File: config.mk
export PLATFORM = ihp-sg13g2
export DESIGN_NAME = fwd_hazard_scoreboard
export DESIGN_NICKNAME = d
export VERILOG_FILES = /design/src/rtl/fwd_hazard_scoreboard_pkg.sv /design/src/rtl/fwd_prio_sel.sv /design/src/rtl/fwd_hazard_scoreboard.sv
export SDC_FILE = /design/constraint.sdc
export NUM_CORES = 1
export LEC_CHECK = 0
export CAP_MARGIN = 20
export CORE_UTILIZATION = 36
export DETAILED_ROUTE_END_ITERATION = 7
export DONT_BUFFER_PORTS = 1
export GPL_ROUTABILITY_DRIVEN = 1
export PLACE_DENSITY = 0.51
export SLEW_MARGIN = 40
export SYNTH_ARGS = -nofsm -noshare
export SYNTH_HDL_FRONTEND = slang
export SYNTH_SLANG_ARGS = --single-unit
export TNS_END_PERCENT = 1
File: constraint.sdc
create_clock -name clk -period 1.05 [get_ports clk]
set_input_delay 0.0525 -clock clk [delete_from_list [all_inputs] [get_ports clk]]
set_output_delay 0.0525 -clock clk [all_outputs]
set_load 0.02 [all_outputs]
File: src/rtl/fwd_hazard_scoreboard_pkg.sv
// Shared types and constants for the forwarding/hazard scoreboard: shadow-entry layout,
// forward-select encoding and the select-width helper.
package fwd_hazard_scoreboard_pkg;

  localparam int REG_W = 5;
  localparam logic [REG_W-1:0] REG_ZERO = '0;
  localparam int FWD_RF = 0;

  // One shadow pipeline slot: the destination tag of an in-flight instruction.
  typedef struct packed {
    logic             vld;
    logic             wr;
    logic             load;
    logic [REG_W-1:0] dst;
  } shadow_entry_t;

  // Select width wide enough to encode 0 (register file) through DEPTH.
  function automatic int sw_width(input int depth);
    return (depth < 1) ? 1 : $clog2(depth + 1);
  endfunction

endpackage

File: src/rtl/fwd_prio_sel.sv
// Per-source priority compare over the shadow pipe: youngest matching producer wins,
// and a load that cannot yet forward flags a load-use hazard.
module fwd_prio_sel
  import fwd_hazard_scoreboard_pkg::*;
#(
  parameter int DEPTH    = 2,
  parameter int LOAD_RDY = 2,
  parameter int SW       = sw_width(DEPTH)
) (
  input  logic [REG_W-1:0]          src,
  input  shadow_entry_t [DEPTH:1]   ents,
  output logic [SW-1:0]             sel,
  output logic                      load_nr
);

  // NOTE: both outputs get a default before the loop so no path leaves them unassigned (no latch).
  always_comb begin
    sel     = SW'(FWD_RF);
    load_nr = 1'b0;
    // Scan oldest to youngest so the smallest matching k is the last one written.
    for (int k = DEPTH; k >= 1; k--) begin
      if (ents[k].vld && ents[k].wr && (ents[k].dst != REG_ZERO) && (ents[k].dst == src)) begin
        sel     = SW'(k);
        load_nr = ents[k].load && (k < LOAD_RDY);
      end
    end
  end

endmodule

File: src/rtl/fwd_hazard_scoreboard.sv
// Forwarding/hazard unit for the 5-stage pipeline: shadow tag pipe, registered EX forward
// selects, load-use and mult/div busy stalls.
module fwd_hazard_scoreboard
  import fwd_hazard_scoreboard_pkg::*;
#(
  parameter int N_SRC    = 2,
  parameter int DEPTH    = 2,
  parameter int LOAD_RDY = 2,
  parameter int MD_LAT   = 4,
  parameter int SW       = sw_width(DEPTH)
) (
  input  logic                     clk,
  input  logic                     rst_n,
  input  logic                     ID_Valid,
  input  logic [REG_W*N_SRC-1:0]   ID_Src,
  input  logic [REG_W-1:0]         ID_Dst,
  input  logic                     ID_Wr,
  input  logic                     ID_Load,
  input  logic                     ID_Md_Start,
  input  logic                     ID_Uses_HiLo,
  input  logic                     Flush,
  input  logic                     Hold,
  output logic [SW*N_SRC-1:0]      Fwd_Sel,
  output logic                     Stall,
  output logic                     Md_Busy
);

  localparam int MDW = $clog2(MD_LAT + 1);

  shadow_entry_t [DEPTH:1] shadow;
  logic [MDW-1:0]          md_cnt;
  logic [SW*N_SRC-1:0]     sel_next;
  logic [N_SRC-1:0]        load_nr;
  logic                    md_hazard;
  logic                    kill;
  logic                    issue;

  for (genvar i = 0; i < N_SRC; i++) begin : g_src
    fwd_prio_sel #(
      .DEPTH    (DEPTH),
      .LOAD_RDY (LOAD_RDY),
      .SW       (SW)
    ) u_sel (
      .src     (ID_Src[REG_W*i +: REG_W]),
      .ents    (shadow),
      .sel     (sel_next[SW*i +: SW]),
      .load_nr (load_nr[i])
    );
  end

  assign Md_Busy   = (md_cnt != '0);
  assign md_hazard = (ID_Md_Start || ID_Uses_HiLo) && Md_Busy;
  assign Stall     = ID_Valid && !Flush && ((|load_nr) || md_hazard);
  // A flushed or stalled slot enters EX as a bubble and never starts the mult/div counter.
  assign kill      = Flush || Stall;
  assign issue     = ID_Valid && !kill;

  // NOTE: sequential state uses non-blocking assignments so every register samples pre-edge values.
  always_ff @(posedge clk or negedge rst_n) begin
    if (!rst_n) begin
      shadow  <= '0;
      Fwd_Sel <= '0;
      md_cnt  <= '0;
    end else if (!Hold) begin
      for (int k = DEPTH; k >= 2; k--) begin
        shadow[k] <= shadow[k-1];
      end
      if (kill) begin
        shadow[1] <= '0;
        Fwd_Sel   <= '0;
      end else begin
        shadow[1] <= shadow_entry_t'{vld: ID_Valid, wr: ID_Wr, load: ID_Load, dst: ID_Dst};
        Fwd_Sel   <= ID_Valid ? sel_next : '0;
      end
      if (issue && ID_Md_Start) begin
        md_cnt <= MDW'(MD_LAT);
      end else if (md_cnt != '0) begin
        md_cnt <= md_cnt - 1'b1;
      end
    end
  end

endmodule
==> out/summary.txt <==
syn avg cell area: 16.77 sq um
1st-pass router iterations: 4
Post-synth top cells: dfrbpq_1, o21ai_1, nand2_1
critical path endpoint category: output pin
Final Cell Area: 2756 sq um
maximum clock insertion buffer count: 2
Synth Cell Area: 2197 sq um
Synth area leaders: dfrbpq_1, xor2_1, o21ai_1
antenna viol nets, final: 0
Yosys reg bits: 22
Synth warnings: 1
largest net degree at the start of global routing: 23
GR Overflow Total: 0
Netlist cell types: 23
post-synthesis compound-gate area fraction: 9.330%
Area after DPL: 2328 sq um
Max Freq: 773.1 MHz
simple-gate portion of the synthesized area: 19.65%
Die X: 113.1 um
CP Launch Type: flip-flop
Static Leak: 208.0 nW
Final #Nets: 205
VDD IR max: 7.673 mV
DIE HEIGHT: 113.1 um
main combinational cell family by area after synthesis: simple AND/OR/NAND/NOR gates
Max Clock Skew: 0.007387 ns
detailed placement HPWL: 3.248 mm
post-synth top area share: 49.05%
# fillers: 364
Setup TNS: -2.225 ns
DR iter-0 viols: 54
worst slew pin tran: 0.2521 ns
Num CTS Buffers: 5
clock root buffer: buf_4
CP max FO: 4
status: complete, but fails checks
max-fanout violation count: 0
Vias per Instance: 5.984
Tap Count: 0
Buf/Inv on CP: 1
area of the multi-input gates: 1056 sq um
CP Class: reg2out
post-synthesis xor/xnor area fraction: 13.21%
placer congestion estimate: 0.4596
crit-path leading delay family: simple AND/OR/NAND/NOR gates
vias in the first global route: 1,096
clock transition at the registers of the reported paths: 0.04 ns
DR WL/cell: 26.53 um
Slew headroom: 89.95%
layout cell share with drive strength beyond 1: 10.44%
Via Count: 1,089
pre-CTS setup slack: -0.08185 ns
FF/Latch Area: 1085 sq um
DRC violations left: 0
RSZ-0062 raised after global routing: yes
first-pass GRT wire length: 7.329 mm
Port Buf Inserts: 0
mux share of post-synthesis cell area: 5.037%
failing checks: negative setup slack
minimum clock period: 1.294 ns
initial antenna violation count: 0
Hold Path Class: in2reg
final wirelength: 4.829 mm
Crit path arrival time: 1.24 ns
worst path cell trace: xor2_1 > nor4_2 > a22oi_1 > buf_2 > o21ai_1 > and2_2
power per cell area: 800.1 nW/um^2
core box area: 5879 sq um
worst-skew pair later-pin latency: 0.20 ns
CTS tree: done
ys flop type: dfrbpq_1
# IOs: 30
Synth Net Count: 155
sequential fraction of the synthesis area: 49.05%
CTS H-tree depth: 2
final worst path period share: 123.2%
# clock sinks: 22
count leader, synth: dfrbpq_1
PnR worst setup slack: -0.2435 ns
area leader, netlist: dfrbpq_1
Worst path slowest cell: dfrbpq_2
Final Total Pwr: 0.002205 W
die area: 12,800 sq um
Final Hold Fails: 0
Layout Area Growth over Synthesis: 25.43%
final setup fails: 14
count of final max-slew check failures: 0
Mapped Cells: 131
Antenna diodes: 0
crit-path max cell delay: 0.20 ns
Max-cap violations: 0
CP required: 1.00 ns
initial core utilization: 37.38%
row count: 20
gr usage total: 5.505%
==> layer usage <==
layer	up-vias	wire [um]	track usage, %
Metal4	0	150	0
Metal1	561	-	-
Metal2	504	2615	14.99
Metal5	-	0	0
Metal3	24	2063	7.911
==> where the power goes <==
group	internal [W]	total, W	switching (W)
combinational	0.000220	0.000448	0.000227
clock	0.000192	0.000394	0.000201
sequential	0.00130	0.00136	0.0000662
total	0.00171	0.00221	0.000495
==> state kept, by name, indices dropped and copies added (netlist names) <==
register,count
Fwd_Sel,4
md_cnt,3
shadow,15
==> final timing paths <==
kind,start,to,slack (ns),depth (start not counted)
setup / recovery,shadow[1]$_DFFE_PN0N_,Stall,-0.24,6
hold / removal,Hold,md_cnt[1]$_DFFE_PN0P_,0.02,3
setup reg to reg,shadow[1]$_DFFE_PN0N_,shadow[2]$_DFFE_PN0N_,-0.19,8
hold reg to reg,md_cnt[1]$_DFFE_PN0P_,md_cnt[1]$_DFFE_PN0P_,0.31,2
max in group asynchronous,rst_n,shadow[1]$_DFFE_PN0N_,0.24,3
min in group asynchronous,rst_n,shadow[11]$_DFFE_PN0N_,0.49,2
==> repair_timing <==
action | 4_1_cts | 5_1_grt
resized for setup | 4 | 2
setup buffers | 6 | 2
setup endpoints to repair | 13 | 14
hold endpoints to repair | 37 | 2
hold buffers | 12 | 1
pin swaps | 7 | 7
==> metrics by stage <==
stage,utilization (%),std cells,hold slack (ns)
finish,46.88,182,0.01975
global route,46.88,182,0.01663
CTS,45.56,173,0.002769
detailed placement,39.60,147,0.1487
global placement,39.60,147,0.1487
floorplan,-,131,0.1495
==> logic make-up after synthesis <==
logic type / count (synthesis)
buffers and inverters: 14
and+or+nand+nor: 47
xor gates and xnor gates: 20
AOI/OAI and AO/OA: 22
DFF: 22
muxes: 6
==> worst min-delay path, delay by kind of cell <==
family           cells  cell delay, ns
AND/OR/NAND/NOR      3            0.12
==> layout by cell type, fill, tap and decap left out, drive strengths merged <==
cell / n
xor2: 14
nand2: 18
a21oi: 1
o21ai: 19
and2: 1
dlygate4sd3: 13
nand2b: 1
xnor2: 6
a22oi: 1
nand3: 5
nand4: 3
nor3: 7
and4: 1
a21o: 1
nor2b: 2
dfrbpq: 22
mux2: 6
buf: 39
or2: 2
nor4: 5
inv: 13
nor2: 2
==> layout make-up <==
class / instances / area share, %
clock buffers: 6 / 2.897
inverters: 11 / 2.172
clock inverters: 2 / 0.3950
multi-input cells: 95 / 38.31
repair buffers: 46 / 16.85
flip-flops and latches: 22 / 39.37
Power figures use the tool's default switching activity.
